This design was run with a modified .lib file in place of the original IHP SG13G2 PDK's. Gate delays, capacitances and power were changed (see the excerpt below), so these are not the results of the original IHP SG13G2. The PDK's .lef, .gds and wire RC files are unchanged.

**config.mk**
```make
export PLATFORM = ihp-sg13g2
export DESIGN_NAME = memory_stage
export DESIGN_NICKNAME = d
export VERILOG_FILES = /design/src/rtl/memory_stage.sv
export SDC_FILE = /design/constraint.sdc
export NUM_CORES = 1
export LEC_CHECK = 0
export BUFFER_PORTS_ARGS = -buffer_cell sg13g2_buf_2
export CORE_UTILIZATION = 45
export DETAILED_ROUTE_END_ITERATION = 6
export GPL_TIMING_DRIVEN = 0
export LIB_FILES = /design/modified/sg13g2_stdcell_typ_1p20V_25C.lib
export PLACE_DENSITY = 0.83
export SETUP_SLACK_MARGIN = 0.2
export SLEW_MARGIN = 10
export SYNTH_ARGS = -nofsm -noshare
export SYNTH_HDL_FRONTEND = slang
export SYNTH_SLANG_ARGS = --single-unit
```
**constraint.sdc**
```tcl
create_clock -name i_clk -period 1.45 [get_ports i_clk]
set_input_delay 0 -clock i_clk [delete_from_list [all_inputs] [get_ports i_clk]]
set_output_delay 0 -clock i_clk [all_outputs]
set_load 0.1 [all_outputs]
```
**src/rtl/memory_stage.sv**
```systemverilog
// rtl/memory_stage.sv - RV32I memory stage: EX/MEM register, data memory handshake, load extend, MEM/WB register
module memory_stage #(
  parameter int WIDTH   = 32,
  parameter int TIMEOUT = 16
) (
  input  logic             i_clk,
  input  logic             i_rst,
  input  logic             i_valid_e,
  input  logic [WIDTH-1:0] i_alu_result_e,
  input  logic [WIDTH-1:0] i_write_data_e,
  input  logic [WIDTH-1:0] i_pc_plus4_e,
  input  logic [4:0]       i_rd_e,
  input  logic             i_reg_write_e,
  input  logic             i_mem_read_e,
  input  logic             i_mem_write_e,
  input  logic [1:0]       i_result_src_e,
  input  logic [2:0]       i_funct3_e,
  output logic             o_mem_req,
  output logic             o_mem_we,
  output logic [WIDTH-1:0] o_mem_addr,
  output logic [WIDTH-1:0] o_mem_wdata,
  output logic [3:0]       o_mem_be,
  input  logic             i_mem_ready,
  input  logic [WIDTH-1:0] i_mem_rdata,
  output logic             o_stall_m,
  output logic [WIDTH-1:0] o_alu_result_m,
  output logic [4:0]       o_rd_m,
  output logic             o_reg_write_m,
  output logic             o_valid_w,
  output logic             o_reg_write_w,
  output logic [1:0]       o_result_src_w,
  output logic [4:0]       o_rd_w,
  output logic [WIDTH-1:0] o_alu_result_w,
  output logic [WIDTH-1:0] o_read_data_w,
  output logic [WIDTH-1:0] o_pc_plus4_w,
  output logic             o_misalign_m,
  output logic             o_bus_err_m
);

  localparam int CW = (TIMEOUT > 2) ? $clog2(TIMEOUT) : 1;
  localparam logic [CW-1:0] C_LAST = CW'(TIMEOUT - 1);

  typedef enum logic {S_IDLE, S_WAIT} state_t;

  state_t           r_state;
  logic [CW-1:0]    r_count;

  logic             r_valid_m;
  logic [WIDTH-1:0] r_alu_m;
  logic [WIDTH-1:0] r_wdata_m;
  logic [WIDTH-1:0] r_pc4_m;
  logic [4:0]       r_rd_m;
  logic             r_reg_write_m;
  logic             r_mem_read_m;
  logic             r_mem_write_m;
  logic [1:0]       r_result_src_m;
  logic [2:0]       r_funct3_m;

  logic             w_acc;
  logic             w_aligned;
  logic             w_abort;
  logic             w_req;
  logic             w_stall;
  logic             w_misalign;
  logic             w_load_done;
  logic [1:0]       w_off;
  logic [3:0]       w_be;
  logic [WIDTH-1:0] w_wdata;
  logic [7:0]       w_byte;
  logic [15:0]      w_half;
  logic [WIDTH-1:0] w_load_data;

  assign w_off = r_alu_m[1:0];
  assign w_acc = r_valid_m & (r_mem_read_m | r_mem_write_m);

  always_comb begin
    w_aligned = 1'b0;
    case (r_funct3_m[1:0])
      2'b00:   w_aligned = 1'b1;
      2'b01:   w_aligned = ~w_off[0];
      2'b10:   w_aligned = (w_off == 2'b00);
      default: w_aligned = 1'b0;
    endcase
  end

  // Abort fires on the last permitted wait cycle so the request is dropped in the same cycle.
  assign w_abort     = (r_state == S_WAIT) && (r_count == C_LAST) && !i_mem_ready;
  assign w_req       = w_acc & w_aligned & ~w_abort;
  assign w_stall     = w_req & ~i_mem_ready;
  assign w_misalign  = w_acc & ~w_aligned;
  assign w_load_done = w_req & ~r_mem_write_m & i_mem_ready;

  always_comb begin
    w_be    = 4'b1111;
    w_wdata = r_wdata_m;
    case (r_funct3_m[1:0])
      2'b00: begin
        w_be    = 4'b0001 << w_off;
        w_wdata = WIDTH'({4{r_wdata_m[7:0]}});
      end
      2'b01: begin
        w_be    = 4'b0011 << w_off;
        w_wdata = WIDTH'({2{r_wdata_m[15:0]}});
      end
      default: begin
        w_be    = 4'b1111;
        w_wdata = r_wdata_m;
      end
    endcase
  end

  always_comb begin
    w_byte = i_mem_rdata[7:0];
    case (w_off)
      2'd0: w_byte = i_mem_rdata[7:0];
      2'd1: w_byte = i_mem_rdata[15:8];
      2'd2: w_byte = i_mem_rdata[23:16];
      2'd3: w_byte = i_mem_rdata[31:24];
      default: w_byte = i_mem_rdata[7:0];
    endcase
    w_half = w_off[1] ? i_mem_rdata[31:16] : i_mem_rdata[15:0];
    case (r_funct3_m)
      3'b000:  w_load_data = {{(WIDTH-8){w_byte[7]}}, w_byte};
      3'b001:  w_load_data = {{(WIDTH-16){w_half[15]}}, w_half};
      3'b100:  w_load_data = {{(WIDTH-8){1'b0}}, w_byte};
      3'b101:  w_load_data = {{(WIDTH-16){1'b0}}, w_half};
      default: w_load_data = i_mem_rdata;
    endcase
  end

  always_ff @(posedge i_clk) begin
    if (i_rst) begin
      r_valid_m      <= 1'b0;
      r_alu_m        <= '0;
      r_wdata_m      <= '0;
      r_pc4_m        <= '0;
      r_rd_m         <= '0;
      r_reg_write_m  <= 1'b0;
      r_mem_read_m   <= 1'b0;
      r_mem_write_m  <= 1'b0;
      r_result_src_m <= '0;
      r_funct3_m     <= '0;
    end else if (!w_stall) begin
      r_valid_m      <= i_valid_e;
      r_alu_m        <= i_alu_result_e;
      r_wdata_m      <= i_write_data_e;
      r_pc4_m        <= i_pc_plus4_e;
      r_rd_m         <= i_rd_e;
      r_reg_write_m  <= i_reg_write_e;
      r_mem_read_m   <= i_mem_read_e;
      r_mem_write_m  <= i_mem_write_e;
      r_result_src_m <= i_result_src_e;
      r_funct3_m     <= i_funct3_e;
    end
  end

  always_ff @(posedge i_clk) begin
    if (i_rst) begin
      r_state <= S_IDLE;
      r_count <= '0;
    end else begin
      case (r_state)
        S_IDLE: begin
          if (w_req && !i_mem_ready) begin
            r_state <= S_WAIT;
            r_count <= CW'(1);
          end
        end
        S_WAIT: begin
          if (i_mem_ready || w_abort) begin
            r_state <= S_IDLE;
            r_count <= '0;
          end else begin
            r_count <= r_count + 1'b1;
          end
        end
        default: begin
          r_state <= S_IDLE;
          r_count <= '0;
        end
      endcase
    end
  end

  // While stalled, W receives a bubble but keeps its data fields.
  always_ff @(posedge i_clk) begin
    if (i_rst) begin
      o_valid_w      <= 1'b0;
      o_reg_write_w  <= 1'b0;
      o_result_src_w <= '0;
      o_rd_w         <= '0;
      o_alu_result_w <= '0;
      o_read_data_w  <= '0;
      o_pc_plus4_w   <= '0;
    end else if (w_stall) begin
      o_valid_w     <= 1'b0;
      o_reg_write_w <= 1'b0;
    end else begin
      o_valid_w      <= r_valid_m;
      o_reg_write_w  <= r_valid_m & r_reg_write_m & ~r_mem_write_m & ~w_misalign & ~w_abort;
      o_result_src_w <= r_result_src_m;
      o_rd_w         <= r_rd_m;
      o_alu_result_w <= r_alu_m;
      o_pc_plus4_w   <= r_pc4_m;
      if (w_load_done) o_read_data_w <= w_load_data;
    end
  end

  assign o_mem_req      = w_req;
  assign o_mem_we       = r_mem_write_m;
  assign o_mem_addr     = {r_alu_m[WIDTH-1:2], 2'b00};
  assign o_mem_wdata    = w_wdata;
  assign o_mem_be       = w_be;
  assign o_stall_m      = w_stall;
  assign o_alu_result_m = r_alu_m;
  assign o_rd_m         = r_rd_m;
  assign o_reg_write_m  = r_valid_m & r_reg_write_m;
  assign o_misalign_m   = w_misalign;
  assign o_bus_err_m    = w_abort;

endmodule

```
**ihp-sg13g2_excerpts/config.mk**
```make
# From ihp-sg13g2/config.mk (excerpt)
# A value set with ?= is a default, which the design's own settings replace.
export DONT_USE_CELLS += \
sg13g2_lgcp_1 \
sg13g2_sighold \
sg13g2_slgcp_1 \
sg13g2_dfrbp_2
export CORE_MARGIN ?= 17.5
export PLACE_DENSITY ?= 0.65
export MIN_ROUTING_LAYER    ?= Metal2
export MAX_ROUTING_LAYER    ?= Metal5
```
**ihp-sg13g2_excerpts/tech.lef**
```lef
# From ihp-sg13g2/lef/sg13g2_tech.lef (excerpt)
LAYER Metal2
  TYPE ROUTING ;
  DIRECTION VERTICAL ;
  PITCH 0.48 ;
  WIDTH 0.20 ;
END Metal2
LAYER Metal3
  TYPE ROUTING ;
  DIRECTION HORIZONTAL ;
  PITCH 0.42 ;
  WIDTH 0.20 ;
END Metal3
LAYER Metal4
  TYPE ROUTING ;
  DIRECTION VERTICAL ;
  PITCH 0.48 ;
  WIDTH 0.20 ;
END Metal4
LAYER Metal5
  TYPE ROUTING ;
  DIRECTION HORIZONTAL ;
  PITCH 0.42 ;
  WIDTH 0.20 ;
END Metal5
# From ihp-sg13g2/lef/sg13g2_stdcell.lef (excerpt)
SITE CoreSite
  CLASS CORE ;
  SIZE 0.48 BY 3.78 ;
END CoreSite
```
**ihp-sg13g2_excerpts/setRC.tcl**
```tcl
# From ihp-sg13g2/setRC.tcl (excerpt)
# kohm/um and pF/um, for estimates until the routed wires are extracted.
set_layer_rc -layer Metal2 -resistance 2.53519E-03 -capacitance 1.69121E-04
set_layer_rc -layer Metal3 -resistance 1.54329E-03 -capacitance 1.82832E-04
set_layer_rc -layer Metal4 -resistance 6.31424E-04 -capacitance 1.66454E-04
set_layer_rc -layer Metal5 -resistance 6.84051E-04 -capacitance 8.57431E-05
set_wire_rc -signal -resistance 2.07259E-03 -capacitance 1.73072E-04
set_wire_rc -clock -resistance 2.48603E-03 -capacitance 1.44812E-04
```
**ihp-sg13g2_excerpts/modified/cells.lib**
```liberty
/* Modified .lib (not the original IHP SG13G2 values) */
/* An excerpt, not the whole library; the values are the modified ones that the flow read. Cells:
   for some kinds of gate, the type with the most total area after synthesis (run 1). Some cells of
   the worst setup path after layout (run 1) are included. Some of that path's arcs have their delay
   table, with only the index points near the path's slews and loads. Of an arc's conditions, only
   those that set its delay on the path are kept. Further tables are examples, with their first few
   index points only. Everything else is left out. */
/* /design/modified/sg13g2_stdcell_typ_1p20V_25C.lib (modified) */
library (sg13g2_stdcell_typ_1p20V_25C) {
  delay_model : table_lookup;
  capacitive_load_unit (1,pf);
  leakage_power_unit : "1pW";
  time_unit : "1ns";
  voltage_unit : "1V";
  nom_voltage : 1.2;
  power_lut_template (POWER_7x7ds1) {
    variable_1 : input_transition_time;
    variable_2 : total_output_net_capacitance;
  }
  lu_table_template (TIMING_DELAY_7x7ds1) {
    variable_1 : input_net_transition;
    variable_2 : total_output_net_capacitance;
  }
  power_lut_template (passive_POWER_7x1ds1) {
    variable_1 : input_transition_time;
  }
  cell (sg13g2_a21o_1) {
    area : 12.7008;
    pin (X) {
      direction : "output";
      function : "((A1*A2)+B1)";
      timing () {
        related_pin : "A1";
        timing_sense : positive_unate;
        timing_type : combinational;
        when : "!B1";
        cell_fall (TIMING_DELAY_7x7ds1) {
          index_1 ("0.0186, 0.0966");
          index_2 ("0.001, 0.0234");
          values ( \
            "0.0579797, 0.0980721", \
            "0.0768058, 0.117325" \
          );
        }
      }
    }
    pin (A1) {
      direction : "input";
      capacitance : 0.00298934;
      rise_capacitance : 0.00298098;
      fall_capacitance : 0.00299771;
    }
    pin (A2) {
      direction : "input";
      capacitance : 0.00308807;
      rise_capacitance : 0.00313653;
      fall_capacitance : 0.00303961;
    }
    pin (B1) {
      direction : "input";
      capacitance : 0.00289479;
      rise_capacitance : 0.00296556;
      fall_capacitance : 0.00282404;
    }
  }
  cell (sg13g2_a221oi_1) {
    area : 14.5152;
    cell_leakage_power : 149.963;
    pin (Y) {
      direction : "output";
      function : "!((A1*A2)+(B1*B2)+C1)";
    }
    pin (A1) {
      direction : "input";
      capacitance : 0.00326321;
      rise_capacitance : 0.00323537;
      fall_capacitance : 0.00329104;
    }
    pin (A2) {
      direction : "input";
      capacitance : 0.00330272;
      rise_capacitance : 0.00335584;
      fall_capacitance : 0.00324961;
    }
    pin (B1) {
      direction : "input";
      capacitance : 0.00321698;
      rise_capacitance : 0.00320783;
      fall_capacitance : 0.00322614;
    }
    pin (B2) {
      direction : "input";
      capacitance : 0.00332265;
      rise_capacitance : 0.00339378;
      fall_capacitance : 0.00325153;
    }
    pin (C1) {
      direction : "input";
      capacitance : 0.00314149;
      rise_capacitance : 0.00322671;
      fall_capacitance : 0.00305627;
    }
  }
  cell (sg13g2_and3_1) {
    area : 12.7008;
    cell_leakage_power : 117.33;
    pin (X) {
      direction : "output";
      function : "(A*B*C)";
      timing () {
        related_pin : "A";
        timing_sense : positive_unate;
        timing_type : combinational;
        cell_rise (TIMING_DELAY_7x7ds1) {
          index_1 ("0.0186, 0.0966");
          index_2 ("0.001, 0.0234");
          values ( \
            "0.0692233, 0.127441", \
            "0.093709, 0.15232" \
          );
        }
      }
    }
    pin (A) {
      direction : "input";
      capacitance : 0.00210465;
      rise_capacitance : 0.00209874;
      fall_capacitance : 0.00211055;
    }
    pin (B) {
      direction : "input";
      capacitance : 0.00208696;
      rise_capacitance : 0.00212192;
      fall_capacitance : 0.002052;
    }
    pin (C) {
      direction : "input";
      capacitance : 0.00209366;
      rise_capacitance : 0.00213859;
      fall_capacitance : 0.00204873;
    }
  }
  cell (sg13g2_buf_1) {
    area : 7.2576;
    pin (X) {
      direction : "output";
      function : "A";
      timing () {
        related_pin : "A";
        timing_sense : positive_unate;
        timing_type : combinational;
        cell_rise (TIMING_DELAY_7x7ds1) {
          index_1 ("0.0186, 0.0966");
          index_2 ("0.039, 0.0648");
          values ( \
            "0.138235, 0.200813", \
            "0.167801, 0.23028" \
          );
        }
      }
    }
    pin (A) {
      direction : "input";
      capacitance : 0.0027387;
      rise_capacitance : 0.0027742;
      fall_capacitance : 0.0027032;
    }
  }
  cell (sg13g2_buf_16) {
    area : 45.36;
    cell_leakage_power : 1288.41;
    pin (X) {
      direction : "output";
      function : "A";
    }
    pin (A) {
      direction : "input";
      capacitance : 0.0206304;
      rise_capacitance : 0.0209763;
      fall_capacitance : 0.0202844;
    }
  }
  cell (sg13g2_buf_8) {
    area : 23.5872;
    pin (X) {
      direction : "output";
      function : "A";
      timing () {
        related_pin : "A";
        timing_sense : positive_unate;
        timing_type : combinational;
        cell_fall (TIMING_DELAY_7x7ds1) {
          index_1 ("0.0186, 0.0966, 0.174");
          index_2 ("0.001, 0.1872");
          values ( \
            "0.0548455, 0.111868", \
            "0.0871723, 0.145247", \
            "0.108695, 0.168653" \
          );
        }
      }
    }
    pin (A) {
      direction : "input";
      capacitance : 0.0103646;
      rise_capacitance : 0.0105377;
      fall_capacitance : 0.0101915;
    }
  }
  cell (sg13g2_dfrbpq_1) {
    area : 48.9888;
    cell_leakage_power : 347.151;
    pin (Q) {
      direction : "output";
      function : "IQ";
    }
    pin (CLK) {
      direction : "input";
      capacitance : 0.00276968;
      rise_capacitance : 0.00296935;
      fall_capacitance : 0.00253673;
      internal_power () {
        rise_power (passive_POWER_7x1ds1) {
          index_1 ("0.0186, 0.0966, 0.174");
          values ( \
            "0.00762229, 0.00735574, 0.00737396" \
          );
        }
      }
    }
    pin (D) {
      direction : "input";
      capacitance : 0.00141962;
      rise_capacitance : 0.00140953;
      fall_capacitance : 0.00142972;
    }
    pin (RESET_B) {
      direction : "input";
      capacitance : 0.00508666;
      rise_capacitance : 0.00509659;
      fall_capacitance : 0.00507838;
    }
    ff (IQ,IQN) {
      clear : "RESET_B'";
      clocked_on : "CLK";
      next_state : "D";
    }
  }
  cell (sg13g2_dfrbpq_2) {
    area : 50.8032;
    pin (Q) {
      direction : "output";
      function : "IQ";
      timing () {
        related_pin : "CLK";
        timing_sense : non_unate;
        timing_type : rising_edge;
        cell_fall (TIMING_DELAY_7x7ds1) {
          index_1 ("0.0186, 0.0966, 0.174");
          index_2 ("0.001, 0.0468");
          values ( \
            "0.136773, 0.187919", \
            "0.167586, 0.218673", \
            "0.188344, 0.239427" \
          );
        }
      }
    }
    pin (CLK) {
      direction : "input";
      capacitance : 0.00277906;
      rise_capacitance : 0.00297907;
      fall_capacitance : 0.00254571;
    }
    pin (D) {
      direction : "input";
      capacitance : 0.00142328;
      rise_capacitance : 0.00141333;
      fall_capacitance : 0.00143324;
    }
    pin (RESET_B) {
      direction : "input";
      capacitance : 0.00513072;
      rise_capacitance : 0.00514108;
      fall_capacitance : 0.00512209;
    }
    ff (IQ,IQN) {
      clear : "RESET_B'";
      clocked_on : "CLK";
      next_state : "D";
    }
  }
  cell (sg13g2_inv_1) {
    area : 5.4432;
    cell_leakage_power : 41.5821;
    pin (Y) {
      direction : "output";
      function : "!(A)";
      timing () {
        related_pin : "A";
        timing_sense : negative_unate;
        timing_type : combinational;
        cell_rise (TIMING_DELAY_7x7ds1) {
          index_1 ("0.0186, 0.0966, 0.174");
          index_2 ("0.001, 0.0234, 0.039");
          values ( \
            "0.0152179, 0.0628237, 0.0948214", \
            "0.0294767, 0.0942605, 0.127533", \
            "0.0365999, 0.119162, 0.156315" \
          );
        }
      }
    }
    pin (A) {
      direction : "input";
      capacitance : 0.00275275;
      rise_capacitance : 0.00280243;
      fall_capacitance : 0.00270308;
    }
  }
  cell (sg13g2_mux2_1) {
    area : 18.144;
    cell_leakage_power : 155.194;
    pin (X) {
      direction : "output";
      function : "(!S*A0)+(S*A1)";
      timing () {
        related_pin : "S";
        timing_sense : negative_unate;
        timing_type : combinational;
        when : "(A0 * !A1)";
        cell_fall (TIMING_DELAY_7x7ds1) {
          index_1 ("0.174, 0.3294");
          index_2 ("0.001, 0.0234");
          values ( \
            "0.172007, 0.230646", \
            "0.199166, 0.257889" \
          );
        }
      }
      internal_power () {
        related_pin : "S";
        rise_power (POWER_7x7ds1) {
          index_1 ("0.0186, 0.0966, 0.174");
          index_2 ("0.001, 0.0234, 0.039");
          values ( \
            "0.00698911, 0.00728217, 0.00730335", \
            "0.00691878, 0.00719698, 0.00724195", \
            "0.00689476, 0.00711844, 0.00716587" \
          );
        }
      }
    }
    pin (A0) {
      direction : "input";
      capacitance : 0.00225225;
      rise_capacitance : 0.00228664;
      fall_capacitance : 0.00221784;
    }
    pin (A1) {
      direction : "input";
      capacitance : 0.00233653;
      rise_capacitance : 0.00237079;
      fall_capacitance : 0.00230228;
    }
    pin (S) {
      direction : "input";
      capacitance : 0.00409075;
      rise_capacitance : 0.00412824;
      fall_capacitance : 0.00405326;
    }
  }
  cell (sg13g2_nand2_1) {
    area : 7.2576;
    cell_leakage_power : 56.0595;
    pin (Y) {
      direction : "output";
      function : "!(A*B)";
      timing () {
        related_pin : "A";
        timing_sense : negative_unate;
        timing_type : combinational;
        cell_rise (TIMING_DELAY_7x7ds1) {
          index_1 ("0.0186, 0.0966, 0.174");
          index_2 ("0.001, 0.0234, 0.039");
          values ( \
            "0.0156754, 0.0599336, 0.0897662", \
            "0.0301569, 0.089364, 0.120261", \
            "0.0373837, 0.112683, 0.147269" \
          );
        }
      }
    }
    pin (A) {
      direction : "input";
      capacitance : 0.00265506;
      rise_capacitance : 0.00269343;
      fall_capacitance : 0.00261668;
    }
    pin (B) {
      direction : "input";
      capacitance : 0.00273987;
      rise_capacitance : 0.00284835;
      fall_capacitance : 0.00263138;
    }
  }
  cell (sg13g2_nor2_2) {
    area : 10.8864;
    pin (Y) {
      direction : "output";
      function : "!(A+B)";
      timing () {
        related_pin : "B";
        timing_sense : negative_unate;
        timing_type : combinational;
        cell_rise (TIMING_DELAY_7x7ds1) {
          index_1 ("0.0186, 0.0966, 0.174");
          index_2 ("0.001, 0.0234");
          values ( \
            "0.0267124, 0.0854128", \
            "0.044363, 0.114588", \
            "0.0534456, 0.138987" \
          );
        }
      }
    }
    pin (A) {
      direction : "input";
      capacitance : 0.00522299;
      rise_capacitance : 0.00518184;
      fall_capacitance : 0.00526414;
    }
    pin (B) {
      direction : "input";
      capacitance : 0.00504389;
      rise_capacitance : 0.00517601;
      fall_capacitance : 0.00491176;
    }
  }
  cell (sg13g2_nor2b_1) {
    area : 9.072;
    cell_leakage_power : 105.509;
    pin (Y) {
      direction : "output";
      function : "!(A+!B_N)";
      internal_power () {
        related_pin : "B_N";
        rise_power (POWER_7x7ds1) {
          index_1 ("0.0186, 0.0966");
          index_2 ("0.001, 0.0234, 0.039");
          values ( \
            "0.00449682, 0.0046692, 0.00465689", \
            "0.00439413, 0.00461478, 0.00471133" \
          );
        }
      }
    }
    pin (A) {
      direction : "input";
      capacitance : 0.00263113;
      rise_capacitance : 0.00269764;
      fall_capacitance : 0.00256462;
    }
    pin (B_N) {
      direction : "input";
      capacitance : 0.00203934;
      rise_capacitance : 0.00206652;
      fall_capacitance : 0.00201217;
    }
  }
  cell (sg13g2_o21ai_1) {
    area : 9.072;
    cell_leakage_power : 83.5824;
    pin (Y) {
      direction : "output";
      function : "!((A1+A2)*B1)";
      timing () {
        related_pin : "A1";
        timing_sense : negative_unate;
        timing_type : combinational;
        cell_rise (TIMING_DELAY_7x7ds1) {
          index_1 ("0.0186, 0.0966");
          index_2 ("0.001, 0.0234, 0.039");
          values ( \
            "0.0474575, 0.158775, 0.234999", \
            "0.0676973, 0.181783, 0.258207" \
          );
        }
      }
    }
    pin (A1) {
      direction : "input";
      capacitance : 0.00350641;
      rise_capacitance : 0.00360275;
      fall_capacitance : 0.00341008;
    }
    pin (A2) {
      direction : "input";
      capacitance : 0.00347422;
      rise_capacitance : 0.00366864;
      fall_capacitance : 0.00327981;
    }
    pin (B1) {
      direction : "input";
      capacitance : 0.00333802;
      rise_capacitance : 0.0034316;
      fall_capacitance : 0.00324443;
    }
  }
  cell (sg13g2_or2_1) {
    area : 9.072;
    cell_leakage_power : 124.087;
    pin (X) {
      direction : "output";
      function : "(A+B)";
    }
    pin (A) {
      direction : "input";
      capacitance : 0.00234531;
      rise_capacitance : 0.00233634;
      fall_capacitance : 0.00235428;
    }
    pin (B) {
      direction : "input";
      capacitance : 0.00218226;
      rise_capacitance : 0.00223151;
      fall_capacitance : 0.00213301;
    }
  }
  cell (sg13g2_or3_1) {
    area : 12.7008;
    pin (X) {
      direction : "output";
      function : "(A+B+C)";
      timing () {
        related_pin : "C";
        timing_sense : positive_unate;
        timing_type : combinational;
        cell_fall (TIMING_DELAY_7x7ds1) {
          index_1 ("0.0186, 0.0966, 0.174");
          index_2 ("0.001, 0.0234");
          values ( \
            "0.0811008, 0.134899", \
            "0.10174, 0.156007", \
            "0.118343, 0.173551" \
          );
        }
      }
    }
    pin (A) {
      direction : "input";
      capacitance : 0.00246452;
      rise_capacitance : 0.00247457;
      fall_capacitance : 0.00245448;
    }
    pin (B) {
      direction : "input";
      capacitance : 0.00240125;
      rise_capacitance : 0.00243616;
      fall_capacitance : 0.00236634;
    }
    pin (C) {
      direction : "input";
      capacitance : 0.00228293;
      rise_capacitance : 0.00237442;
      fall_capacitance : 0.00219144;
    }
  }
  cell (sg13g2_tiehi) {
    area : 7.2576;
    cell_leakage_power : 62.1307;
    pin (L_HI) {
      direction : "output";
      function : "1";
    }
  }
  cell (sg13g2_xnor2_1) {
    area : 14.5152;
    cell_leakage_power : 142.18;
    pin (Y) {
      direction : "output";
      function : "!(A^B)";
      timing () {
        related_pin : "A";
        timing_sense : non_unate;
        timing_type : combinational;
        cell_rise (TIMING_DELAY_7x7ds1) {
          index_1 ("0.0186, 0.0966");
          index_2 ("0.001, 0.0234, 0.039");
          values ( \
            "0.0446048, 0.15286, 0.226605", \
            "0.067189, 0.179238, 0.253281" \
          );
        }
      }
    }
    pin (A) {
      direction : "input";
      capacitance : 0.00601532;
      rise_capacitance : 0.00605083;
      fall_capacitance : 0.0059798;
    }
    pin (B) {
      direction : "input";
      capacitance : 0.00544449;
      rise_capacitance : 0.00546728;
      fall_capacitance : 0.0054217;
    }
  }
}
```
(results with the modified .lib)
**Word-level counts from Yosys, hierarchy flattened**

Cells that the tools add are included.

- Register bits after elaboration: 220
- Input bits: 145
- Output and inout bits: 216
- Logic and storage cells: 74

- Add/sub/neg operators: 1
- Equal/unequal tests: 10
- Shift-type cells: 2
- Mux-type cells: 12
- Bitwise operators: 20
- Reduce and logical (&&, ||, !) cells: 10

Operators by type and width:

| operator | count |
|---|---|
| one-hot mux 32 bit (4 select lines) | 1 |
| one-hot mux 32 bit (2 select lines) | 1 |
| one-hot mux 8 bit (4 select lines) | 1 |
| two-way mux 16 bit | 1 |
| one-hot mux 4 bit (2 select lines) | 2 |
| AND 1 bit | 11 |
| two-way mux 4 bit | 2 |
| inverter 1 bit | 8 |
| == test 2 bit (second input constant) | 3 |
| == test 3 bit (second input constant) | 2 |
| adder 4 x 1 -> 4 bit (second input constant) | 1 |
| == test 2 x 1 -> 1 bit (second input constant) | 2 |
| == test 4 bit (second input constant) | 1 |
| logical NOT 2 bit | 2 |
| << shifter 1 x 2 -> 4 bit (first input constant) | 1 |
| << shifter 2 x 2 -> 4 bit (first input constant) | 1 |
| == test 3 x 1 -> 1 bit (second input constant) | 1 |
| logical AND 1 bit | 3 |
| logical NOT 3 bit | 1 |
| one-hot mux 1 bit (3 select lines) | 1 |
| two-way mux 1 bit | 2 |
| != test 2 bit (second input constant) | 1 |
| one-hot mux 1 bit (2 select lines) | 1 |
| AND reduction 2 bit | 1 |
| other kinds (4) | 4 |

**Logic depth before layout (Yosys ltp)**

Gate-level depths: netlist (run 1).

- Word-level depth: 8
- Mapped depth: 9
- Depth with buffers taken out: 4

**Worst setup path before layout (run 1)**

OpenSTA, ideal clock, no wires.

- Kind: register to register
- Start point: register r_alu_m[1] (netlist: o_alu_result_m[1])
- End point: register o_reg_write_w
- Setup time: 0.119 ns
- Data arrival time: 1.365 ns
- Data required time: 1.331 ns
- Path slack: -0.034 ns
- Stages on the path, launching flop included: 6
- Buffers on the path: 1
- Clock period less this slack: 1.484 ns
- Cell sequence: dfrbpq_1 -> buf_8 -> o21ai_1 -> a21oi_1 -> nor2b_1 -> nor4_2

- Cells in the longest elaborated chain, start to end: 7
- Elaborated cells on any way between the ends: 11
- Those cells by class: mux (1); bitwise (8); reduce/logical (2)

Ends and longest elaborated chain:

| item | line | RTL |
|---|---|---|
| start, declared | 49 | `logic [WIDTH-1:0] r_alu_m;` |
| start signal, assigned | 145 | `r_alu_m <= i_alu_result_e;` |
| logical NOT 2 bit | 81 | `2'b10: w_aligned = (w_off == 2'b00);` |
| one-hot mux 1 bit (3 select lines) | 78 | `case (r_funct3_m[1:0])` |
| inverter 1 bit | 90 | `assign w_misalign = w_acc & ~w_aligned;` |
| AND 1 bit | 90 |  |
| via o_misalign_m | 36 | `output logic o_misalign_m,` |
| inverter 1 bit | 200 | `o_reg_write_w <= r_valid_m & r_reg_write_m & ~r_mem_write_m & ~w_misalign & ~w_abort;` |
| AND 1 bit (2 in a row) | 200 |  |
| end signal, assigned | 200 |  |
| end, declared | 30 | `output logic o_reg_write_w,` |

The timed path passes the listed nets, and every way through them passes these cells.
A chain may end at the register's enable or synchronous reset.

**Worst setup path after layout (run 1)**

- Start point: register r_alu_m[1] (netlist: o_alu_result_m[1])
- End point: register o_pc_plus4_w[9]

- Cells in the longest elaborated chain, start to end: 5

Ends and longest elaborated chain:

| item | line | RTL |
|---|---|---|
| logical NOT 2 bit | 81 |  |
| one-hot mux 1 bit (3 select lines) | 78 |  |
| AND 1 bit (2 in a row) | 88 | `assign w_req = w_acc & w_aligned & ~w_abort;` |
| AND 1 bit | 89 | `assign w_stall = w_req & ~i_mem_ready;` |
| end signal, assigned | 204 | `o_pc_plus4_w <= r_pc4_m;` |
| end, declared | 35 | `output logic [WIDTH-1:0] o_pc_plus4_w,` |

No other way between the ends.

**The excerpt's cells in the synthesized netlist (run 1)**

Instances and area:

| cell type | count | area (um2) |
|---|---|---|
| dfrbpq_1 | 220 | 10,777.5 |
| mux2_1 | 205 | 3,719.5 |
| nor2b_1 | 299 | 2,712.5 |
| buf_16 | 19 | 861.8 |
| buf_1 | 90 | 653.2 |
| a221oi_1 | 40 | 580.6 |
| nand2_1 | 44 | 319.3 |
| inv_1 | 41 | 223.2 |
| o21ai_1 | 20 | 181.4 |
| a21o_1 | 14 | 177.8 |
| buf_8 | 2 | 47.2 |
| or2_1 | 5 | 45.4 |
| and3_1 | 3 | 38.1 |
| xnor2_1 | 2 | 29.0 |
| or3_1 | 1 | 12.7 |
| nor2_2 | 1 | 10.9 |
| tiehi | 1 | 7.3 |
| other types (15) | 89 | 885.1 |
| total | 1,096 | 21,282.6 |

**Slew, load and delay along the final worst setup path (run 1)**

Loads are pin plus wire capacitance. Wire resistance can move a delay away from a plain table lookup.

- Kind: register to register
- Launch clock arrival: 0.2706 ns

Arc by arc:

| cell type | arc | edge in and out | wire delay to the input (ns) | input transition (ns) | fanout | load capacitance (pF) | cell delay (ns) |
|---|---|---|---|---|---|---|---|
| dfrbpq_2 | CLK to Q | rise to fall | 0.0000 | 0.0240 | 2 | 0.0192 | 0.1590 |
| buf_8 | A to X | fall to fall | 0.0004 | 0.0346 | 6 | 0.0364 | 0.0722 |
| or3_1 | C to X | fall to fall | 0.0001 | 0.0250 | 1 | 0.0049 | 0.0922 |
| a21o_1 | A1 to X | fall to fall | 0.0000 | 0.0280 | 1 | 0.0108 | 0.0778 |
| buf_8 | A to X | fall to fall | 0.0001 | 0.0311 | 2 | 0.0110 | 0.0631 |
| nor2_2 | B to Y | fall to rise | 0.0001 | 0.0176 | 1 | 0.0116 | 0.0541 |
| buf_8 | A to X | rise to rise | 0.0001 | 0.0568 | 3 | 0.0484 | 0.0807 |
| buf_16 | A to X | rise to rise | 0.0006 | 0.0325 | 3 | 0.0816 | 0.0677 |
| buf_16 | A to X | rise to rise | 0.0024 | 0.0293 | 3 | 0.0191 | 0.0563 |
| buf_1 | A to X | rise to rise | 0.0002 | 0.0167 | 8 | 0.0607 | 0.1896 |
| mux2_1 | S to X | rise to fall | 0.0009 | 0.2184 | 1 | 0.0115 | 0.2072 |

- Data arrival time: 1.3958 ns
- Data required time: 1.6224 ns
- Path slack: 0.2266 ns

(results with the modified .lib)
==> results of run 1 <==
==> power groups by stage <==
stage | Combinational [mW] | Sequential [mW] | Clock, mW
after floorplan | 1.24 | 6.58 | 0
after global placement | 2.30 | 6.04 | 0
after detailed placement | 2.39 | 6.05 | 0
after CTS | 2.66 | 6.01 | 4.17
after global routing | 2.90 | 6.04 | 4.41
final | 2.78 | 6.02 | 4.18
==> routing by layer <==
| metal | vias to the layer above | global-route usage | part of all wire |
|---|---|---|---|
| Metal3 | 429 | 0.187 | 0.41 |
| Metal4 | 0 | 0.00541 | 0.046 |
| Metal2 | 5211 | 0.343 | 0.55 |
| Metal1 | 5291 | - | - |
| Metal5 | - | 0 | 0 |
==> what timing repair did <==
action	CTS	global route
gates resized for setup	90	43
setup buffers	3	13
hold buffers	143	0
hold endpoints to repair	147	0
setup endpoints to repair	160	159
pin swaps	5	6
==> cell families (layout without fill, tap and decap cells) <==
logic type / after synthesis / in the layout / share of synthesized area
flip-flops: 220 / 220 / 0.506
AND/OR/NAND/NOR: 400 / 400 / 0.169
buffers and inverters: 171 / 798 / 0.0930
XOR/XNOR: 3 / 3 / 0.00205
multiplexers: 205 / 205 / 0.175
AO/OA/AOI/OAI: 95 / 95 / 0.0539
other: 2 / 222 / 0.000682
==> sequential cells by signal (all words and copies together) (netlist names), 5 cells and up <==
register	count
r_wdata_m	32
o_rd_m	5
o_rd_w	5
o_pc_plus4_w	32
o_alu_result_m	32
r_pc4_m	32
o_alu_result_w	32
o_read_data_w	32
==> placed cells by master (no fill, tap or decap), types with 3 or more instances in the layout <==
master,Yosys,final
buf_2,15,356
nand2_1,44,44
buf_8,2,33
a221oi_1,40,40
or2_1,5,5
a21oi_1,12,12
dfrbpq_2,0,4
nor2_1,11,11
nand3_1,12,12
o21ai_1,20,20
mux2_2,0,4
nor2b_1,299,297
dlygate4sd3_1,0,143
dfrbpq_1,220,216
buf_1,90,146
mux2_1,205,201
buf_4,4,25
a22oi_1,9,9
inv_1,41,41
a21o_1,14,14
buf_16,19,53
nand2b_1,9,9
and3_1,3,3
tiehi,1,220
nand3b_1,7,7
==> worst reg2reg max path, stage delays in order, from the launching register on <==
cell and delay [ns]:
dfrbpq_2 0.16, buf_8 0.07, or3_1 0.09, a21o_1 0.08
buf_8 0.06, nor2_2 0.05, buf_8 0.08, buf_16 0.07
buf_16 0.06, buf_1 0.19, mux2_1 0.21
==> worst paths after layout <==
check	from	to	slack, ns
worst max-delay path	o_alu_result_m[1]	o_pc_plus4_w[9]	0.23
worst min-delay path	i_rst	r_wdata_m[9]	0.18
worst max register to register	o_alu_result_m[1]	o_pc_plus4_w[9]	0.23
worst min register to register	o_read_data_w[23]	o_read_data_w[23]	0.23
==> layout make-up <==
cell class                 count  area share
sequential                   220       0.344
multi-input combinational    703       0.272
timing repair buffer         593       0.221
buffer                       130      0.0590
tie                          222      0.0514
clock buffer                  33      0.0443
inverter                      41     0.00712
clock inverter                 1    0.000348
==> metrics by stage <==
stage	setup slack, ns	setup TNS [ns]	hold slack, ns	cell area (um2)	utilization
after floorplan	0.274	0	0.0804	22900	-
after global placement	0.358	0	0.143	26100	0.559
after detailed placement	-0.525	-51.12	0.147	26700	0.571
after CTS	0.168	0	0.155	30900	0.662
after global routing	0.186	0	0.177	31300	0.670
final	0.227	0	0.182	31300	0.670
==> summary.txt, run 1 <==
Outcome
  • Outcome: completed

Place
  • DP Cell Count: 1750
  • IO buf count: around 360
  • Dpl hpwl: 46.0 mm
  • GPL Wtd Cong: 0.606

Power
  • Leak pwr: 1250 nW
  • Clk pwr share: 0.322
  • P per Cell Area: 414 nW/um2
  • Sequential share of power: 0.464
  • Max IR drop VDD: 7.79 mV
  • Switching share of power: 0.300
  • P_int: 9.09 mW
  • Combinational Power Share: 0.214
  • NetSw: 3.89 mW
  • Total power: 13.0 mW

Timing
  • Max-fanout violation count: 0
  • Worst slew pin tran: 0.269 ns
  • Slew margin rel.: 0.893
  • Slew Viols, Final: 0
  • Setup violators final: 0
  • RSZ-0062 raised after global routing: yes
  • Worst Clk Skew: 0.00904 ns
  • Fin crit share: 0.844
  • Max Fclk: 817 MHz
  • Fin. Hold Viols: 0
  • Final worst path period need: 1.22 ns

Layout
  • Fin nets: 2089
  • Synth-to-layout area growth: 47.2%
  • Share of cells above drive strength 1: 0.248
  • Number of diodes: 0
  • FF/Latch Area: approximately 11000 um2
  • Fill cells: a little over 2000
  • Fin cells: 1943
  • Multi-input gate area: 8530 um2

Die
  • Die height: 252 um
  • Tap cell count: 0
  • Initial Utilization: 0.455
  • Standard-cell rows: between 50 and 60
  • Die X: between 200 and 300 um
  • Die Footprint: 63700 um2
  • Top Ports: 361
  • Core Region: 46700 um2

Critical path
  • Worst path top cell family by delay: buffers and inverters
  • R2r worst-path depth: 10
  • Max incr delay on CP: ~0.21 ns
  • Levels on crit path: 10
  • Crit path top cell by count: buf_8
  • CP max FO: 8
  • Crit. End Element: flip-flop
  • CP Cell Sequence: buf_8 > or3_1 > a21o_1 > buf_8 > nor2_2 > buf_8 > buf_16 > buf_16 > buf_1 > mux2_1
  • WP data arrival: 1.40 ns
  • Buf/Inv on CP: 6
  • Worst path slowest cell: mux2_1
  • Worst setup SP type: flip-flop
  • Data required time at the worst endpoint: 1.62 ns
  • Crit Path Category: flip-flop to flip-flop

Worst hold path
  • Hold path depth: 5
  • Worst Hold Class: input port to flip-flop

Detailed routing
  • DR vias: 10931
  • Metal4 wire len: 3.02 mm
  • Initial DRT Pass Iterations: 5
  • Metal3 wire length: 26.5 mm
  • Drt initial violations: 858
  • Metal2 WL: 35.8 mm
  • DRC errors left: 0
  • Avg WL per Cell: 33.6 um
  • Vias per cell: 5.63
  • Post-Route WL: 65.3 mm
  • Routed Antenna Nets: 0

Synth
  • Count leader, synth: nor2b_1
  • Post-synthesis register bit count: 220
  • Commonest cells in the synthesized netlist: nor2b_1 (299), dfrbpq_1 (220), mux2_1 (205)
  • Largest area contributor in the netlist: dfrbpq_1
  • Area contributors post-synth: dfrbpq_1 (51%), mux2_1 (17%), nor2b_1 (13%), buf_16 (4.0%), buf_1 (3.1%)
  • Synth unique cells: 32
  • Synthesized area per cell: 19.4 um2
  • Sequential fraction of the synthesis area: 0.506
  • Synthesized area: 21300 um2
  • Synth Instances: 1096
  • Share of the synthesized area in the top cell type: 0.506
  • Total number of yosys warnings: 1
  • Most common flop cell mapped by yosys: dfrbpq_1

Clock network
  • Total CTS buffers: 33
  • CTS clk-pin slew, worst paths: 0.02 ns
  • Clock Latency Late Sink: 0.27 ns
  • H-tree depth: 2
  • CTS tree: done
  • Root cell of the clock tree: buf_8
  • Clock sinks: 220
  • Clk buf depth: 3

Global route
  • Total track usage: 0.129
  • First-pass GRT wire length: 93.5 mm
  • Vias in the first global route: 11212
  • Initial antenna violation count: 0
  • Gr ovfl total: 0
  • Pin count of the biggest net entering global routing: 9

Job
  • Max_cap viols: 0
No activity file was read; power rests on OpenSTA's default activity.
==> run 2: changes to the inputs <==
==> constraint.sdc (replaced) <==
create_clock -name i_clk -period 1.3 [get_ports i_clk]
set_input_delay 0 -clock i_clk [delete_from_list [all_inputs] [get_ports i_clk]]
set_output_delay 0 -clock i_clk [all_outputs]
set_load 0.1 [all_outputs]
(results with the modified .lib)
==> summary.txt, run 2 (synthesis gave the netlist of run 1 again) <==
Critical path
  • Crit. End Element: flip-flop
  • Data required time at the worst endpoint: 1.47 ns
  • WP data arrival: approximately 1.4 ns
  • CP max FO: 8
  • Crit Path Category: flip-flop to flip-flop
  • R2r setup slk: 0.12 ns
  • Worst setup SP type: flip-flop

Layout
  • Share of cells above drive strength 1: 0.268
  • Post-Route Utilization: 0.714
  • Most frequent cells in the layout: buf_2 (339), nor2b_1 (295), tiehi (220)
  • Number of diodes: 0
  • Fin nets: around 2100
  • Finished Cell Area: 33400 um2
  • Fin cells: 1981
  • Fill cells: 1873
  • Synth-to-layout area growth: 56.9%
  • Most common cell after layout, fill and taps aside: buf_2

Power
  • Clk pwr share: 0.318
  • Leak pwr: 1190 nW
  • P per Cell Area: 441 nW/um2
  • P_int: ~10 mW
  • Sequential share of power: 0.456
  • Combinational Power Share: 0.225
  • Max IR drop VDD: 9.45 mV
  • Switching share of power: 0.300
  • NetSw: 4.41 mW

Clock network
  • Clk buf depth: 3
  • Total CTS buffers: 33
  • H-tree depth: 2
  • Root cell of the clock tree: buf_8
  • CTS clk-pin slew, worst paths: 0.02 ns
  • Clock Latency Late Sink: 0.28 ns
  • CTS tree: done
  • Clock sinks: between 200 and 250

Global route
  • Vias in the first global route: 11276
  • Total track usage: 0.130
  • First-pass GRT wire length: between 90 and 100 mm
  • Initial antenna violation count: 0
  • Pin count of the biggest net entering global routing: 9
  • Gr ovfl total: 0

Detailed routing
  • Routed Antenna Nets: 0
  • DR vias: 11159
  • Drt initial violations: 755
  • Vias per cell: 5.63
  • Initial DRT Pass Iterations: 5
  • Avg WL per Cell: 33.6 um
  • Metal3 wire length: between 20 and 30 mm
  • Post-Route WL: 66.5 mm
  • DRC errors left: 0
  • Metal2 WL: approximately 36 mm
  • Metal4 wire len: 3.17 mm

Place
  • GPL Wtd Cong: 0.612
  • IO buf count: around 360
  • DP Cell Count: roughly 1800
  • Dpl hpwl: between 40 and 50 mm
  • Placed Area: 26700 um2

Die
  • Die height: 252 um
  • Die Footprint: 63700 um2
  • Standard-cell rows: 57
  • Initial Utilization: 0.455
  • Top Ports: 361
  • Tap cell count: 0
  • Die X: 252 um
  • Core Region: around 47000 um2

Timing
  • RSZ-0062 raised after global routing: yes
  • Fin. Hold Viols: 0
  • Max-fanout violation count: 0
  • Slew Viols, Final: 0
  • Fin crit share: 0.907
  • Slew margin rel.: 0.882
  • Worst slew pin tran: 0.297 ns
  • Final worst path period need: 1.18 ns
  • Max Fclk: 848 MHz
  • Worst Clk Skew: 0.00796 ns
  • Setup violators final: 0

Outcome
  • Outcome: completed

Job
  • Max_cap viols: 0

Worst hold path
  • Worst Hold Class: input port to flip-flop
==> run 2: cell types whose count changed in the layout (fill, tap and decap cells not counted), moves of 5 or more <==
cell    previous run  this run
buf_16            53        84
buf_4             25        10
buf_1            146       141
buf_2            356       339
buf_8             33        77
==> run 2: layout make-up <==
class,count,area [um2],area share
clock inverters,1,10.9,0.000326
multi-input cells,703,8550,0.256
flip-flops and latches,220,10800,0.323
repair buffers,631,8670,0.260
clock buffers,33,1390,0.0416
plain buffers,130,2150,0.0643
inverters,41,223,0.00668
tie cells,222,1610,0.0483
==> run 2: through the flow <==
stage | TNS (ns) | setup slack (ns) | power [mW] | hold WS, ns
floorplan | 0 | 0.195 | 8.73 | 0.0804
global placement | 0 | 0.237 | 9.31 | 0.143
detailed placement | -66.28 | -0.650 | 9.41 | 0.144
CTS | 0 | 0.110 | 14.5 | 0.135
global route | 0 | 0.0668 | 15.1 | 0.170
finish | 0 | 0.121 | 14.7 | 0.174
==> run 2: timing repair <==
action	4_1_cts	5_1_grt
pin swaps	5	19
endpoints found under the hold margin	147	0
gates resized for setup	193	85
setup buffers	22	32
gates cloned	0	0
setup endpoints to repair	224	223
hold buffers	143	0
==> run 2: power groups by stage <==
stage	registers [mW]	logic, mW	clock network [mW]
floorplan	7.34	1.39	0
global placement	6.74	2.57	0
detailed placement	6.74	2.66	0
CTS	6.70	3.11	4.67
global route	6.74	3.45	4.93
finish	6.71	3.31	4.68
==> run 2: worst max-delay path, stage by stage (launching register included) <==
cell and delay, ns:
dfrbpq_2 0.16, buf_8 0.07, or3_1 0.10, a21o_1 0.08, buf_8 0.07, nor2_2 0.05
buf_8 0.08, buf_16 0.06, buf_16 0.08, buf_16 0.07, buf_16 0.06, buf_16 0.05
mux2_1 0.15
==> run 2: worst paths after layout <==
kind | startpoint | to | cells past startpoint
worst max-delay path | o_alu_result_m[1] | o_pc_plus4_w[12] | 12
worst min-delay path | i_rst | r_wdata_m[9] | 5
worst max register to register | o_alu_result_m[1] | o_pc_plus4_w[12] | 12
worst min register to register | o_read_data_w[9] | o_read_data_w[9] | 2
==> run 2: routing by layer <==
| metal | vias to the layer above | GRT usage | share of wire |
|---|---|---|---|
| Metal2 | 5293 | 0.342 | 0.54 |
| Metal3 | 490 | 0.190 | 0.41 |
| Metal5 | - | 0 | 0.00015 |
| Metal1 | 5372 | - | - |
| Metal4 | 4 | 0.00345 | 0.048 |
==> run 3: changes to the inputs <==
--- a/config.mk
+++ b/config.mk
@@ -9,6 +9,7 @@
 export CORE_UTILIZATION = 45
 export DETAILED_ROUTE_END_ITERATION = 6
 export GPL_TIMING_DRIVEN = 0
+export HOLD_SLACK_MARGIN = 0.12
 export LIB_FILES = /design/modified/sg13g2_stdcell_typ_1p20V_25C.lib
 export PLACE_DENSITY = 0.83
 export SETUP_SLACK_MARGIN = 0.2
==> constraint.sdc (replaced) <==
create_clock -name i_clk -period 1.4 [get_ports i_clk]
set_input_delay 0 -clock i_clk [delete_from_list [all_inputs] [get_ports i_clk]]
set_output_delay 0 -clock i_clk [all_outputs]
set_load 0.1 [all_outputs]
(results with the modified .lib)
==> summary.txt, run 3 (synthesis gave the netlist of run 1 again) <==
Outcome
  • Outcome: completed

Timing
  • Fin. Hold Viols: 0
  • RSZ-0062 raised after global routing: yes
  • Max-fanout violation count: 0
  • Slew margin rel.: 0.894
  • Final worst path period need: roughly 1.2 ns
  • Setup TNS: 0 ns
  • Setup violators final: 0
  • Worst Clk Skew: 0.00948 ns
  • Worst slew pin tran: 0.265 ns
  • Slew Viols, Final: 0
  • Max Fclk: 825 MHz
  • Fin crit share: 0.866

Die
  • Top Ports: 361
  • Die height: 252 um
  • Die Footprint: 63700 um2
  • Standard-cell rows: 57
  • Core Region: 46700 um2
  • Tap cell count: 0
  • Initial Utilization: 0.455
  • Die X: 252 um

Critical path
  • R2r setup slk: 0.20 ns
  • Max incr delay on CP: around 0.15 ns
  • CP max FO: 6
  • WP data arrival: about 1.2 ns
  • CP Cell Sequence: buf_8 > or3_1 > a21o_1 > buf_8 > nor2_2 > buf_8 > buf_16 > buf_16 > buf_16 > buf_16 > buf_16
  • Crit Path Category: flip-flop to output port
  • Worst path slowest cell: dfrbpq_2
  • Worst setup SP type: flip-flop
  • Data required time at the worst endpoint: 1.40 ns
  • R2R Path End: r_valid_m
  • CP endpoint: o_stall_m
  • R2r worst-path depth: 15
  • RR Startpoint: r_count[0]
  • Worst Setup SP: r_funct3_m[0]
  • Crit. End Element: output port
  • Crit path top cell by count: buf_16

Layout
  • Most common cell after layout, fill and taps aside: buf_2
  • Synth-to-layout area growth: 50.2%
  • Fin nets: between 2000 and 2500
  • Share of cells above drive strength 1: 0.255
  • Fin cells: 1962
  • Most frequent cells in the layout: buf_2 (355), nor2b_1 (297), tiehi (220)
  • Finished Cell Area: 32000 um2
  • Post-Route Utilization: 0.684
  • Number of diodes: 0

Clock network
  • Clk buf depth: 3
  • Root cell of the clock tree: buf_8
  • CTS clk-pin slew, worst paths: 0.02 ns
  • Clock sinks: 220
  • Total CTS buffers: 33
  • CTS tree: done
  • H-tree depth: 2
  • Clock Latency Late Sink: 0.28 ns

Detailed routing
  • Avg WL per Cell: 33.6 um
  • Metal2 WL: 35.8 mm
  • DRC errors left: 0
  • Metal4 wire len: 3.51 mm
  • Post-Route WL: 66.0 mm
  • Routed Antenna Nets: 0
  • Initial DRT Pass Iterations: 5
  • Vias per cell: 5.66
  • DR vias: 11104
  • Metal3 wire length: 26.7 mm
  • Drt initial violations: 805

Global route
  • Gr ovfl total: 0
  • Initial antenna violation count: 0
  • First-pass GRT wire length: 94.2 mm
  • Pin count of the biggest net entering global routing: 9
  • Vias in the first global route: 11284
  • Total track usage: 0.130

Worst hold path
  • Worst Hold Class: input port to flip-flop

Place
  • Placed Area: 26700 um2
  • IO buf count: around 360
  • Dpl hpwl: 46.0 mm
  • DP Cell Count: around 1800
  • GPL Wtd Cong: 0.606

Power
  • P per Cell Area: 423 nW/um2
  • Total power: 13.5 mW
  • Leak pwr: approximately 1200 nW
  • Max IR drop VDD: a little over 8 mV

Job
  • Max_cap viols: 0
==> run 3: changes by cell type in the layout (fill, tap and decap cells not counted), moves of 5 or more <==
cell / before / now
buf_16: 84 / 60
buf_2: 339 / 355
buf_1: 141 / 146
buf_8: 77 / 48
buf_4: 10 / 21
==> run 3: routing by layer <==
metal,GRT usage,share of wire,up-vias
Metal3,0.186,0.40,497
Metal4,0.00765,0.053,8
Metal1,-,-,5331
Metal2,0.347,0.54,5268
Metal5,0,0.00030,-
==> run 3: final cells by class <==
| cell class | count | area, um2 |
|---|---|---|
| Tie cell | 222 | 1610 |
| Inverter | 41 | 223 |
| Timing Repair Buffer | 612 | 7490 |
| Fill cell | 1938 | 14800 |
| Clock buffer | 33 | 1390 |
| Sequential cell | 220 | 10800 |
| Clock inverter | 1 | 10.9 |
| Buffer | 130 | 1930 |
| Multi-Input combinational cell | 703 | 8530 |
==> run 3: repair_timing <==
| item | CTS | global route |
|---|---|---|
| hold buffers | 145 | 0 |
| endpoints found under the hold margin | 148 | 0 |
| gates cloned | 0 | 0 |
| resized for setup | 127 | 57 |
| endpoints found under the setup margin | 204 | 139 |
| pin swaps | 7 | 9 |
| setup buffers | 22 | 11 |
==> run 3: worst min-delay path by stage <==
stage	startpoint	end	slack, ns	cells past startpoint
after detailed placement	i_mem_rdata[20]	o_read_data_w[20]	0.15	3
after CTS	i_rst	r_reg_write_m	0.16	5
final	i_rst	r_reg_write_m	0.18	5
after floorplan	i_mem_rdata[31]	o_read_data_w[31]	0.08	2
after global routing	i_rst	r_reg_write_m	0.18	5
after global placement	i_mem_rdata[21]	o_read_data_w[21]	0.14	3
==> run 3: report_power, final <==
| part | internal (mW) | switching (mW) | total [mW] |
|---|---|---|---|
| logic | 1.01 | 1.94 | 2.95 |
| registers | 6.11 | 0.125 | 6.23 |
| clock network | 2.34 | 1.99 | 4.33 |
==> run 3: through the flow <==
stage               worst slack, ns  hold WS [ns]
floorplan                     0.224        0.0804
global placement              0.308         0.143
detailed placement           -0.575         0.147
CTS                           0.166         0.155
global route                  0.131         0.176
finish                        0.188         0.181
==> run 3: worst max-delay path, delay by kind of cell, from the launching register on <==
| family | cells | cell delay (ns) |
|---|---|---|
| compound gates | 1 | 0.08 |
| simple gates | 2 | 0.16 |
| flops | 1 | 0.15 |
| buf+inv | 8 | 0.54 |
